### src/rtl/usb_txn_arbiter_pkg.sv
// Shared types and helpers for the USB host transaction arbiter.
// Holds the FSM state encoding, the latched transaction record and round-robin index math.
package usb_txn_arbiter_pkg;

  typedef enum logic [1:0] {
    ARB_IDLE,
    ARB_ISSUE,
    ARB_WAIT,
    ARB_RESP
  } arb_state_t;

  typedef struct packed {
    logic        write;
    logic [15:0] mempage;
    logic [63:0] wdata;
  } txn_t;

  // Index 'off' positions after 'base' on a ring of n requesters.
  function automatic int rr_index(input int base, input int off, input int n);
    return (base + off) % n;
  endfunction

endpackage

### src/rtl/usb_txn_arbiter_rr_arbiter.sv
// Combinational round-robin picker: first asserted request at or after ptr.
// The pointer register is owned by the instantiating module.
module rr_arbiter
  import usb_txn_arbiter_pkg::*;
#(
  parameter  int N  = 2,
  localparam int IW = (N > 1) ? $clog2(N) : 1
) (
  input  logic [N-1:0]  req,
  input  logic [IW-1:0] ptr,
  output logic [N-1:0]  grant,
  output logic [IW-1:0] grant_idx
);

  // Scan from the farthest slot back to ptr so the nearest valid request wins.
  always_comb begin
    // NOTE: every output gets a default first so no path through the block infers a latch.
    grant     = '0;
    grant_idx = '0;
    for (int i = N - 1; i >= 0; i--) begin
      if (req[IW'(rr_index(int'(ptr), i, N))]) begin
        grant                                   = '0;
        grant[IW'(rr_index(int'(ptr), i, N))]   = 1'b1;
        grant_idx                               = IW'(rr_index(int'(ptr), i, N));
      end
    end
  end

endmodule

### src/rtl/usb_txn_arbiter.sv
// Round-robin arbiter sharing one RW_FSM between NUM_REQ requesters, one transaction in flight.
// Optional retry-on-failure is enabled by defining USB_ARB_RETRY_EN.
module usb_txn_arbiter
  import usb_txn_arbiter_pkg::*;
#(
  parameter int NUM_REQ     = 2,
  parameter int TIMEOUT_CYC = 4096,
  parameter int MAX_RETRY   = 3
) (
  input  logic                  clock,
  input  logic                  reset_n,
  input  logic [NUM_REQ-1:0]    req_valid,
  output logic [NUM_REQ-1:0]    req_ready,
  input  logic [NUM_REQ-1:0]    req_write,
  input  logic [NUM_REQ*16-1:0] req_mempage,
  input  logic [NUM_REQ*64-1:0] req_wdata,
  output logic [NUM_REQ-1:0]    rsp_valid,
  output logic                  rsp_success,
  output logic [63:0]           rsp_rdata,
  output logic                  read_start,
  output logic                  write_start,
  output logic [15:0]           read_mempage,
  output logic [15:0]           write_mempage,
  output logic [63:0]           write_data,
  input  logic                  finished,
  input  logic                  read_success,
  input  logic                  write_success,
  input  logic [63:0]           read_data
);

  localparam int PTR_W = (NUM_REQ > 1) ? $clog2(NUM_REQ) : 1;
  localparam int TMR_W = (TIMEOUT_CYC > 1) ? $clog2(TIMEOUT_CYC) : 1;
  localparam int RTY_W = (MAX_RETRY > 0) ? $clog2(MAX_RETRY + 1) : 1;
`ifdef USB_ARB_RETRY_EN
  localparam bit RETRY_EN = 1'b1;
`else
  localparam bit RETRY_EN = 1'b0;
`endif

  arb_state_t         state_q, state_d;
  txn_t               txn_q, txn_sel;
  logic [NUM_REQ-1:0] grant, gnt_q;
  logic [PTR_W-1:0]   grant_idx, ptr_q;
  logic [TMR_W-1:0]   timer_q;
  logic [RTY_W-1:0]   retry_q;
  logic               succ_q;
  logic [63:0]        rdata_q;
  logic               accept, issue_go, in_wait, in_resp;
  logic               timeout, wait_succ, wait_fail, retry;

  rr_arbiter #(.N(NUM_REQ)) u_rr (
    .req       (req_valid),
    .ptr       (ptr_q),
    .grant     (grant),
    .grant_idx (grant_idx)
  );

  always_comb begin
    txn_sel = '0;
    for (int i = 0; i < NUM_REQ; i++) begin
      if (grant[i]) begin
        txn_sel.write   = req_write[i];
        txn_sel.mempage = req_mempage[i*16 +: 16];
        txn_sel.wdata   = req_wdata[i*64 +: 64];
      end
    end
  end

  // A start is withheld while finished is still high from the previous transaction,
  // so WAIT only ever sees a finished that belongs to the current start.
  assign accept    = (state_q == ARB_IDLE) && (|req_valid);
  assign issue_go  = (state_q == ARB_ISSUE) && !finished;
  assign in_wait   = (state_q == ARB_WAIT);
  assign in_resp   = (state_q == ARB_RESP);
  assign wait_succ = txn_q.write ? write_success : read_success;
  assign timeout   = in_wait && !finished && (timer_q == TMR_W'(TIMEOUT_CYC - 1));
  assign wait_fail = in_wait && ((finished && !wait_succ) || timeout);
  assign retry     = RETRY_EN && wait_fail && (retry_q < RTY_W'(MAX_RETRY));

  always_ff @(posedge clock or negedge reset_n) begin
    if (!reset_n) state_q <= ARB_IDLE;
    else          state_q <= state_d;
  end

  always_comb begin
    state_d = state_q;
    unique case (state_q)
      ARB_IDLE:  if (accept) state_d = ARB_ISSUE;
      ARB_ISSUE: if (!finished) state_d = ARB_WAIT;
      ARB_WAIT: begin
        if (retry)                     state_d = ARB_ISSUE;
        else if (finished || timeout)  state_d = ARB_RESP;
      end
      ARB_RESP:  state_d = ARB_IDLE;
      default:   state_d = ARB_IDLE;
    endcase
  end

  always_ff @(posedge clock or negedge reset_n) begin
    if (!reset_n) begin
      ptr_q   <= '0;
      gnt_q   <= '0;
      txn_q   <= '0;
      timer_q <= '0;
      retry_q <= '0;
      succ_q  <= 1'b0;
      rdata_q <= '0;
    end else begin
      // NOTE: non-blocking assignments keep every register sampling pre-edge values.
      if (accept) begin
        txn_q   <= txn_sel;
        gnt_q   <= grant;
        ptr_q   <= PTR_W'(rr_index(int'(grant_idx), 1, NUM_REQ));
        retry_q <= '0;
      end
      if (issue_go) timer_q <= '0;
      if (in_wait) begin
        timer_q <= timer_q + 1'b1;
        if (finished) begin
          succ_q  <= wait_succ;
          rdata_q <= txn_q.write ? 64'd0 : read_data;
        end else if (timeout) begin
          succ_q  <= 1'b0;
          rdata_q <= '0;
        end
      end
      if (retry) retry_q <= retry_q + 1'b1;
    end
  end

  // req_ready is forced low while reset is asserted so every output reads 0 in reset.
  assign req_ready     = (state_q == ARB_IDLE && reset_n) ? grant : '0;
  assign read_start    = issue_go && !txn_q.write;
  assign write_start   = issue_go && txn_q.write;
  assign read_mempage  = txn_q.write ? 16'd0 : txn_q.mempage;
  assign write_mempage = txn_q.write ? txn_q.mempage : 16'd0;
  assign write_data    = txn_q.write ? txn_q.wdata : 64'd0;
  assign rsp_valid     = in_resp ? gnt_q : '0;
  assign rsp_success   = in_resp && succ_q;
  assign rsp_rdata     = in_resp ? rdata_q : 64'd0;

endmodule

### config.mk
export PLATFORM = ihp-sg13g2
export DESIGN_NAME = usb_txn_arbiter
export DESIGN_NICKNAME = d
export VERILOG_FILES = /design/src/rtl/usb_txn_arbiter_pkg.sv /design/src/rtl/usb_txn_arbiter_rr_arbiter.sv /design/src/rtl/usb_txn_arbiter.sv
export SDC_FILE = /design/constraint.sdc
export NUM_CORES = 1
export LEC_CHECK = 0
export BUFFER_PORTS_ARGS = -buffer_cell sg13g2_buf_2
export CORE_MARGIN = 20
export CORE_UTILIZATION = 34
export CTS_CLUSTER_DIAMETER = 200
export DETAILED_ROUTE_END_ITERATION = 12
export MAX_ROUTING_LAYER = Metal4
export PLACE_DENSITY = 0.66
export SLEW_MARGIN = 10
export SYNTH_ARGS = -nofsm -noshare
export SYNTH_HDL_FRONTEND = slang
export SYNTH_SLANG_ARGS = --single-unit
### constraint.sdc
create_clock -name clock -period 3.55 [get_ports clock]
set_clock_uncertainty 0.05 [all_clocks]
set_input_delay 0.355 -clock clock [delete_from_list [all_inputs] [get_ports clock]]
set_output_delay 0.355 -clock clock [all_outputs]
set_load 0.005 [all_outputs]
### ihp-sg13g2_excerpts/config.mk
# Some lines of ihp-sg13g2/config.mk
# The design's config.mk overrides what is set with ?=.
export DONT_USE_CELLS += \
sg13g2_lgcp_1 \
sg13g2_sighold \
sg13g2_slgcp_1 \
sg13g2_dfrbp_2
export CORE_MARGIN ?= 17.5
export PLACE_DENSITY ?= 0.65
export MIN_ROUTING_LAYER    ?= Metal2
export MAX_ROUTING_LAYER    ?= Metal5
### ihp-sg13g2_excerpts/tech.lef
# Some lines of ihp-sg13g2/lef/sg13g2_tech.lef
LAYER Metal2
  TYPE ROUTING ;
  DIRECTION VERTICAL ;
  PITCH 0.48 ;
  WIDTH 0.20 ;
END Metal2
LAYER Metal3
  TYPE ROUTING ;
  DIRECTION HORIZONTAL ;
  PITCH 0.42 ;
  WIDTH 0.20 ;
END Metal3
LAYER Metal4
  TYPE ROUTING ;
  DIRECTION VERTICAL ;
  PITCH 0.48 ;
  WIDTH 0.20 ;
END Metal4
LAYER Metal5
  TYPE ROUTING ;
  DIRECTION HORIZONTAL ;
  PITCH 0.42 ;
  WIDTH 0.20 ;
END Metal5
# Some lines of ihp-sg13g2/lef/sg13g2_stdcell.lef
SITE CoreSite
  CLASS CORE ;
  SIZE 0.48 BY 3.78 ;
END CoreSite
### ihp-sg13g2_excerpts/setRC.tcl
# Some lines of ihp-sg13g2/setRC.tcl
# Resistance in kohm and capacitance in pF, per um of wire. Final timing uses extracted values instead.
set_layer_rc -layer Metal2 -resistance 2.53519E-03 -capacitance 1.69121E-04
set_layer_rc -layer Metal3 -resistance 1.54329E-03 -capacitance 1.82832E-04
set_layer_rc -layer Metal4 -resistance 6.31424E-04 -capacitance 1.66454E-04
set_layer_rc -layer Metal5 -resistance 6.84051E-04 -capacitance 8.57431E-05
set_wire_rc -signal -resistance 2.07259E-03 -capacitance 1.73072E-04
set_wire_rc -clock -resistance 2.48603E-03 -capacitance 1.44812E-04
### ihp-sg13g2_excerpts/cells.lib
/* Excerpt of the cell library that the flow read, with its values unchanged. Cells: for some kinds
   of gate, the type with the most total area after synthesis of the first run. It also covers part
   of the worst setup path after layout of the first run. Delay tables are given for some arcs of
   that path, cut to the rows and columns near its slews and loads. The other tables are samples,
   cut to their first index points. Everything else is left out. */
/* ihp-sg13g2/lib/sg13g2_stdcell_typ_1p20V_25C.lib */
library (sg13g2_stdcell_typ_1p20V_25C) {
  delay_model : table_lookup;
  capacitive_load_unit (1,pf);
  leakage_power_unit : "1pW";
  time_unit : "1ns";
  voltage_unit : "1V";
  input_threshold_pct_fall : 50;
  input_threshold_pct_rise : 50;
  nom_temperature : 25;
  nom_voltage : 1.2;
  output_threshold_pct_fall : 50;
  output_threshold_pct_rise : 50;
  slew_lower_threshold_pct_fall : 20;
  slew_lower_threshold_pct_rise : 20;
  slew_upper_threshold_pct_fall : 80;
  slew_upper_threshold_pct_rise : 80;
  operating_conditions (sg13g2_stdcell_typ_1p20V_25C) {
    process : 1;
    temperature : 25;
    voltage : 1.2;
  }
  power_lut_template (POWER_7x7ds1) {
    variable_1 : input_transition_time;
    variable_2 : total_output_net_capacitance;
  }
  lu_table_template (TIMING_DELAY_7x7ds1) {
    variable_1 : input_net_transition;
    variable_2 : total_output_net_capacitance;
  }
  power_lut_template (passive_POWER_7x1ds1) {
    variable_1 : input_transition_time;
  }
  cell (sg13g2_a21o_1) {
    area : 12.7008;
    cell_leakage_power : 158.296;
    pin (X) {
      direction : "output";
      function : "((A1*A2)+B1)";
      max_capacitance : 0.3;
    }
    pin (A1) {
      direction : "input";
      capacitance : 0.00271758;
    }
    pin (A2) {
      direction : "input";
      capacitance : 0.00280734;
    }
    pin (B1) {
      direction : "input";
      capacitance : 0.00263163;
    }
  }
  cell (sg13g2_and2_1) {
    area : 9.072;
    cell_leakage_power : 137.61;
    pin (X) {
      direction : "output";
      function : "(A*B)";
      max_capacitance : 0.3;
      timing () {
        related_pin : "A";
        timing_sense : positive_unate;
        timing_type : combinational;
        cell_rise (TIMING_DELAY_7x7ds1) {
          index_1 ("0.0966, 0.174");
          index_2 ("0.001, 0.0234, 0.039");
          values ( \
            "0.0984872, 0.168245, 0.211872", \
            "0.119611, 0.190195, 0.234048" \
          );
        }
      }
      internal_power () {
        related_pin : "B";
        rise_power (POWER_7x7ds1) {
          index_1 ("0.0186, 0.0966");
          index_2 ("0.001, 0.0234, 0.039");
          values ( \
            "0.00794628, 0.00835555, 0.00835794", \
            "0.00769558, 0.00806195, 0.00815991" \
          );
        }
      }
    }
    pin (A) {
      direction : "input";
      capacitance : 0.00254256;
    }
    pin (B) {
      direction : "input";
      capacitance : 0.00253612;
    }
  }
  cell (sg13g2_buf_1) {
    area : 7.2576;
    pin (X) {
      direction : "output";
      function : "A";
      max_capacitance : 0.3;
      timing () {
        related_pin : "A";
        timing_sense : positive_unate;
        timing_type : combinational;
        cell_rise (TIMING_DELAY_7x7ds1) {
          index_1 ("0.0186, 0.0966, 0.174, 0.3294");
          index_2 ("0.001, 0.0234, 0.039, 0.0648");
          values ( \
            "0.0497009, 0.115315, 0.158891, 0.230819", \
            "0.0829743, 0.149228, 0.192875, 0.26469", \
            "0.103788, 0.170779, 0.214343, 0.286279", \
            "0.132908, 0.202704, 0.246186, 0.317797" \
          );
        }
      }
    }
    pin (A) {
      direction : "input";
      capacitance : 0.00226339;
    }
  }
  cell (sg13g2_buf_2) {
    area : 9.072;
    pin (X) {
      direction : "output";
      function : "A";
      max_capacitance : 0.6;
      timing () {
        related_pin : "A";
        timing_sense : positive_unate;
        timing_type : combinational;
        cell_rise (TIMING_DELAY_7x7ds1) {
          index_1 ("0.0186, 0.0966, 0.174");
          index_2 ("0.001, 0.0468");
          values ( \
            "0.0560683, 0.126202", \
            "0.0935084, 0.164723", \
            "0.117733, 0.190429" \
          );
        }
      }
    }
    pin (A) {
      direction : "input";
      capacitance : 0.00261926;
    }
  }
  cell (sg13g2_dfrbpq_1) {
    area : 48.9888;
    cell_leakage_power : 510.516;
    pin (Q) {
      direction : "output";
      function : "IQ";
      max_capacitance : 0.3;
      timing () {
        related_pin : "CLK";
        timing_sense : non_unate;
        timing_type : rising_edge;
        cell_rise (TIMING_DELAY_7x7ds1) {
          index_1 ("0.0186, 0.0966, 0.174");
          index_2 ("0.0234, 0.039, 0.0648");
          values ( \
            "0.221556, 0.264872, 0.336742", \
            "0.259702, 0.303134, 0.374646", \
            "0.28525, 0.328671, 0.400172" \
          );
        }
      }
    }
    pin (CLK) {
      direction : "input";
      capacitance : 0.00276968;
      internal_power () {
        rise_power (passive_POWER_7x1ds1) {
          index_1 ("0.0186, 0.0966");
          values ( \
            "0.0110468, 0.0106605" \
          );
        }
      }
    }
    pin (D) {
      direction : "input";
      capacitance : 0.00141962;
    }
    pin (RESET_B) {
      direction : "input";
      capacitance : 0.00508666;
    }
    ff (IQ,IQN) {
      clear : "RESET_B'";
      clocked_on : "CLK";
      next_state : "D";
    }
  }
}
==> The excerpt's cells in the synthesized netlist of the first run <==
{ "synth_cells_by_type": {"columns": ["cell_type", "count", "area_um2"], "rows": [
  ["dfrbpq_1", 162, 7936.2],
  ["and2_1", 213, 1932.3],
  ["a21o_1", 68, 863.7],
  ["buf_1", 32, 232.2],
  ["buf_2", 19, 172.4],
  ["types not in the excerpt (20)", 347, 2970.2],
  ["total", 841, 14107.0]
]} }

==> Cell delays on the worst setup path of the routed design of the first run <==
Extracted parasitics: loads include the wires, and delays are computed at the effective capacitance, not at the whole load.
{ "layout_path_start": {"kind": "register to output", "launch_clk_at_ns": 0.3624} }
{ "layout_arcs": {"columns": ["cell_type", "arc", "edges", "wire_delay_in_ns", "in_slew_ns", "load_cap_pF", "cell_delay_ns", "out_arrival_ns"], "rows": [
  ["dfrbpq_1", "CLK->Q", "rise->rise", 0.0000, 0.0262, 0.0400, 0.2712, 0.6336],
  ["buf_1", "A->X", "rise->rise", 0.0003, 0.1672, 0.0172, 0.1503, 0.7842],
  ["buf_1", "A->X", "rise->rise", 0.0002, 0.0799, 0.0202, 0.1323, 0.9167],
  ["buf_1", "A->X", "rise->rise", 0.0004, 0.0901, 0.0526, 0.2270, 1.1440],
  ["buf_1", "A->X", "rise->rise", 0.0018, 0.2188, 0.0281, 0.1927, 1.3385],
  ["buf_1", "A->X", "rise->rise", 0.0006, 0.1213, 0.0270, 0.1660, 1.5051],
  ["and2_1", "A->X", "rise->rise", 0.0003, 0.1163, 0.0070, 0.1226, 1.6280],
  ["buf_2", "A->X", "rise->rise", 0.0001, 0.0431, 0.0117, 0.0842, 1.7122]
]} }
{ "layout_path_end": {"arrival_ns": 1.7124, "required_time_ns": 3.1450, "setup_slack_ns": 1.4326} }

==> results of run 1 <==
==> Yosys cell counts <==
cell / count / area (um2)
sg13g2_buf_1: 32 / 232
sg13g2_nor2_1: 7 / 50.8
sg13g2_dfrbpq_1: 162 / 7940
sg13g2_o21ai_1: 94 / 853
sg13g2_buf_2: 19 / 172
sg13g2_a21o_1: 68 / 864
sg13g2_xor2_1: 2 / 29.0
sg13g2_nand3_1: 3 / 27.2
sg13g2_a21oi_1: 4 / 36.3
sg13g2_inv_1: 89 / 484
sg13g2_nor4_2: 1 / 21.8
sg13g2_buf_4: 4 / 58.1
sg13g2_nor4_1: 3 / 32.7
sg13g2_nand2b_1: 3 / 27.2
sg13g2_nor2b_1: 18 / 163
sg13g2_mux2_1: 5 / 90.7
sg13g2_nor3_1: 5 / 45.4
sg13g2_nand2_1: 95 / 689
sg13g2_nand4_1: 2 / 21.8
sg13g2_buf_16: 6 / 272
sg13g2_tielo: 1 / 7.26
sg13g2_and2_1: 213 / 1930
sg13g2_or2_1: 1 / 9.07
sg13g2_nand3b_1: 3 / 38.1
sg13g2_or3_1: 1 / 12.7
==> worst max-delay path, cell delays in order (launching register included) <==
cell and delay [ps]:
sg13g2_dfrbpq_1 270, sg13g2_buf_1 150, sg13g2_buf_1 130, sg13g2_buf_1 230, sg13g2_buf_1 190, sg13g2_buf_1 170
sg13g2_and2_1 120, sg13g2_buf_2 80
==> cell usage in the layout, fill, tap and decap left out, drive strengths merged <==
cell	n
buf	469
and2	213
dfrbpq	162
nand2	95
o21ai	94
inv	91
a21o	68
nor2b	18
nor2	7
nor3	5
mux2	5
a21oi	4
nor4	4
nand2b	3
nand3	3
nand3b	3
nand4	2
xor2	2
tielo	2
or2	1
or3	1
==> how the worst max path moves through the flow <==
stage	start	end	slack, ps	depth (start not counted)
6_report	txn_q[80]	write_data[45]	1430	7
5_1_grt	txn_q[80]	write_data[45]	1230	7
4_1_cts	state_q[0]	rsp_rdata[0]	1380	7
3_5_place_dp	finished	rdata_q[2]	1590	9
3_3_place_gp	finished	rdata_q[2]	1600	9
2_1_floorplan	req_valid[0]	req_ready[0]	2310	6
==> kinds of logic after synthesis <==
logic type             count (synthesis)  share of synthesized area, %
buffers and inverters                150                          8.64
AO/OA/AOI/OAI                        166                          12.4
AND/OR/NAND/NOR                      355                          21.8
XOR/XNOR                               2                         0.206
other                                  1                        0.0514
multiplexers                           5                         0.643
flip-flops                           162                          56.3
==> per-layer routing <==
metal   global-route usage [%]  up-vias  wire [um]
Metal1                       -     3567          -
Metal2                    19.4     3009      19300
Metal3                    11.9       85      15100
Metal4                  0.0741        0        716
Metal5                       -        -          0
==> metrics by stage <==
step	power, mW	std cells	area (um2)
after floorplan	4.85	842	14100
after global placement	5.49	1201	17000
after detailed placement	5.54	1201	17000
after CTS	7.50	1252	18500
after global routing	7.80	1252	18500
final	7.43	1252	18500
==> final cells by class <==
cell class / instances / area, um2
Multi-Input combinational cell: 528 / 4940
Timing Repair Buffer: 420 / 3620
Inverter: 89 / 484
Fill cell: 2490 / 22300
Clock inverter: 2 / 10.9
Sequential cell: 162 / 7940
Clock buffer: 49 / 1500
Tie cell: 2 / 14.5
==> power by group through the flow <==
| stage | clock network, mW | registers, mW | logic, mW |
|---|---|---|---|
| finish | 1.95 | 3.99 | 1.50 |
| global route | 2.05 | 4.06 | 1.69 |
| CTS | 1.97 | 4.00 | 1.52 |
| detailed placement | 0 | 4.01 | 1.52 |
| global placement | 0 | 4.00 | 1.48 |
| floorplan | 0 | 3.88 | 0.973 |
==> state kept, by name (all words and copies together) (netlist names) <==
register and count:
rdata_q 64, txn_q 81, gnt_q 1, succ_q 1, state_q 2, timer_q 12, ptr_q 1
==> flow_summary.ini, run 1 <==
[run_status]
run_status = finished with violations
violations = max-fanout violations

[floorplan]
die-area_um2 = 59400
tapcell.inserted = 0
io-pin-count = 400
die_boundary_width_um = 244
row_count = 53
chipHeight_um = 244
initial_utilization_pct = 34.6
fp.coreArea_um2 = 40800

[cts]
numClockSinks = 162
root_buffer = sg13g2_buf_8
clk_pin_slew_worst_paths_ps = 30
tritoncts = built
post-cts-setup-buffers = 0
clkLatencyLatePin_ps = 360
clock_buffers_created_by_tritoncts = 49
cts-htree-levels = 5
postCtsHoldBufs = 0
post_cts_resize_count = 0
clock_tree.buffer_depth = 3

[finish]
area_growth_pct = 31.3
layout.core_utilization_pct = 45.4
antennaDiodeCount = 0
layout-drive-gt1-share_pct = 29.2
num-nets-final = 1485

[routing]
routedWlPerCell_um = 28.0
drt_wl_total_mm = 35.1
drt_pass1_iterations = 4
initialDrtViolationCount = 249
final_antenna_net_count = 0
route.vias.total = 6661
drc = 0
avgViaCountPerCell = 5.32

[sta]
achievable-frequency_mhz = 472
max_fanout_violation_count = 1
hold_viol = 0
rsz_0062_raised_after_global_routing = no
report.final.slew_viol_count = 0
worst_slew_pin_slew_ps = 427
setup_ws_ps = 1430
whs_ps = 109
layout_min_cycle_time_ps = 2120
final.setup.tns_ps = 0
timing.final.crit_share_pct = 59.6
final-setup-viol-count = 0
max-slew-margin-rel_pct = 83.0

[critical_path]
reg2reg_setup_slack_ps = 1630
worst_setup_path_end_kind = output pin
timing.setup.critical_path_class = reg -> out
critical_path.reg2reg.startpoint = timer_q[0]
worstReg2RegEnd = rdata_q[54]
cp.arrival_ps = 1710
reg2reg_depth = 8
critPathLaunchType = flip-flop
worstPathRequired_ps = 3140
worstPathMaxFanout = 8

[grt]
grt-ovfl-total = 0
grt_max_degree = 17
grt_first_pass_wirelength_mm = 51.1
grt.total_usage_pct = 10.6
grt_pass1_vias = 6992
grt_antenna_before_repair = 0

[min_path]
hold_start = req_wdata[15]
holdPathEnd = txn_q[15]
min_delay_path_depth = 3
hold_path_class = in -> reg

[placed_design]
place.port_buffers = 316
place_hpwl_mm = 28.6
gp_congestion = 0.748
place_ws_ps = 1590

[logic_synthesis]
yosysSeqAreaShare_pct = 56.3
synth_area_um2 = 14100
synthCells = 841
synthesis.yosys.warnings = 1
synth_seq_cells = 162
ys_types = 25
syn_avg_cell_area_um2 = 16.8

[pwr]
swShare_pct = 22.5
worst_vdd_drop_v = 0.00796
cellPowerDensity_nw_per_um2 = 402
power_frac_comb_pct = 20.2
pwr-share-seq_pct = 53.6
p_leak_nw = 1510
internal_power_mw = 5.76
clock_power_share_pct = 26.2
net-switching-power_mw = 1.67

[flow_run]
cap_violations = 0
(Power assumes the default switching activity.)
==> inputs of run 2 (changes only) <==
==> constraint.sdc (replaced) <==
create_clock -name clock -period 2.05 [get_ports clock]
set_clock_uncertainty 0.05 [all_clocks]
set_input_delay 0.205 -clock clock [delete_from_list [all_inputs] [get_ports clock]]
set_output_delay 0.205 -clock clock [all_outputs]
set_load 0.005 [all_outputs]
==> flow_summary.ini, run 2 (synthesis gave the netlist of run 1 again) <==
[run_status]
run_status = finished with violations
violations = max-fanout violations

[critical_path]
timing.critical_path.slowest_stage_cell = sg13g2_and2_1
max_stage_delay_ps = 230
worstPathMaxFanout = 8
critical_path_buf_inv_count = 4
worstPathRequired_ps = 1790
worst_setup_path_end_kind = output pin
cp_top_family = buffers and inverters
crit_path_frequent_cell = sg13g2_buf_1
timing.setup.critical_path_class = reg -> out
cp.arrival_ps = 1590
critPathLaunchType = flip-flop
path_cells = buf_1 -> and2_1 -> buf_1 -> buf_1 -> and2_1 -> buf_2

[finish]
mostFrequentLayoutCells = sg13g2_buf_2, sg13g2_and2_1, sg13g2_dfrbpq_1, sg13g2_dlygate4sd3_1, sg13g2_buf_1
layout.core_utilization_pct = 51.8
largest-register = txn_q
finalInstanceArea_um2 = 21100
sequential_cell_area_um2 = 7940
largest_reg_flops = 81
filler_cell_count = 2260
layout-drive-gt1-share_pct = 26.5
num-nets-final = 1655
antennaDiodeCount = 0
area_growth_pct = 49.8
multi_input_area_um2 = 4940
stdcell_count = 1422
reg.largest.list = txn_q: 81 flops, rdata_q: 64 flops, timer_q: 12 flops
final_common_cell = sg13g2_buf_2

[cts]
clkLatencyLatePin_ps = 370
cts-htree-levels = 5
clk_pin_slew_worst_paths_ps = 30
numClockSinks = 162
root_buffer = sg13g2_buf_8
post_cts_resize_count = 0
clock_buffers_created_by_tritoncts = 49
clock_tree.buffer_depth = 3
tritoncts = built

[sta]
report.final.slew_viol_count = 0
achievable-frequency_mhz = 541
worst_slew_pin_slew_ps = 659
layout_min_cycle_time_ps = 1850
whs_ps = 47.2
max-slew-margin-rel_pct = 73.7
max_fanout_violation_count = 1
final.setup.tns_ps = 0
rsz_0062_raised_after_global_routing = no
setup_ws_ps = 202
hold_viol = 0
timing.final.crit_share_pct = 90.2
final-setup-viol-count = 0

[floorplan]
chipHeight_um = 244
die_boundary_width_um = 244
fp.coreArea_um2 = 40800
initial_utilization_pct = 34.6
tapcell.inserted = 0
io-pin-count = 400
row_count = 53
die-area_um2 = 59400

[grt]
grt_max_degree = 17
grt-ovfl-total = 0
grt_first_pass_wirelength_mm = 58.3
grt_antenna_before_repair = 0
grt.total_usage_pct = 11.9
grt_pass1_vias = 7940

[pwr]
pwr-share-seq_pct = 52.3
cellPowerDensity_nw_per_um2 = 625
net-switching-power_mw = 3.01
design_power_total_mw = 13.2
clock_power_share_pct = 25.5
p_leak_nw = 1410
swShare_pct = 22.8
internal_power_mw = 10.2
power_frac_comb_pct = 22.2
worst_vdd_drop_v = 0.00760

[routing]
routedWlPerCell_um = 27.5
initialDrtViolationCount = 396
avgViaCountPerCell = 5.37
drc = 0
route.vias.total = 7637
final_antenna_net_count = 0
drt_pass1_iterations = 4
drt_wl_total_mm = 39.1

[placed_design]
post-place-cells = 1226
place.port_buffers = 316
place_area_um2 = 17300
gp_congestion = 0.749
place_hpwl_mm = 29.1
place_ws_ps = 418

[flow_run]
cap_violations = 0

[min_path]
hold_path_class = in -> reg
-- run 2: cell types whose count changed in the layout (fill, tap and decap cells not counted), sizes merged --
| cell | before | now |
|---|---|---|
| dlygate4sd3 | 0 | 145 |
| buf | 469 | 494 |
-- run 2: worst paths after layout --
kind / start / to / slack [ps] / depth (start not counted)
min in group asynchronous: reset_n / rdata_q[11] / 190 / 2
min: read_success / succ_q / 50 / 4
max: state_q[1] / rsp_rdata[6] / 200 / 6
min reg2reg: txn_q[19] / txn_q[19] / 230 / 2
max reg2reg: timer_q[2] / rdata_q[5] / 420 / 8
max in group asynchronous: reset_n / rdata_q[37] / 1210 / 4
-- run 2: final cells by class --
| class | instances | area share (%) |
|---|---|---|
| Clock buffer | 49 | 7.12 |
| Clock inverter | 2 | 0.0515 |
| Inverter | 89 | 2.29 |
| Multi-Input combinational cell | 528 | 23.4 |
| Sequential cell | 162 | 37.5 |
| Tie cell | 2 | 0.0687 |
| Timing Repair Buffer | 590 | 29.5 |
-- run 2: repair_timing --
action / CTS / global route
endpoints found under the hold margin: 142 / 3
hold buffers: 142 / 3
setup buffers: 0 / 0
setup endpoints to repair: 0 / 0
-- run 2: worst min-delay path: cells and delay by family --
kind	cells	cell delay, ps
buffers and inverters	1	60
AND/OR/NAND/NOR	1	30
AO/OA/AOI/OAI	2	130
-- run 2: metal layers --
layer	vias to the layer above	global-route usage, %	wire length [um]	share of wire, %
Metal1	3921	-	-	-
Metal2	3550	22.7	21900	56
Metal3	166	12.6	15900	41
Metal4	0	0.267	1340	3.4
Metal5	-	-	0	0
-- run 2: power by group through the flow --
stage                     sequential, mW  combinational [mW]  clock [mW]
after global placement              6.93                2.68           0
final                               6.91                2.93        3.36
after floorplan                     6.71                1.69           0
after CTS                           6.92                2.93        3.42
after global routing                7.04                3.28        3.56
after detailed placement            6.95                2.75           0
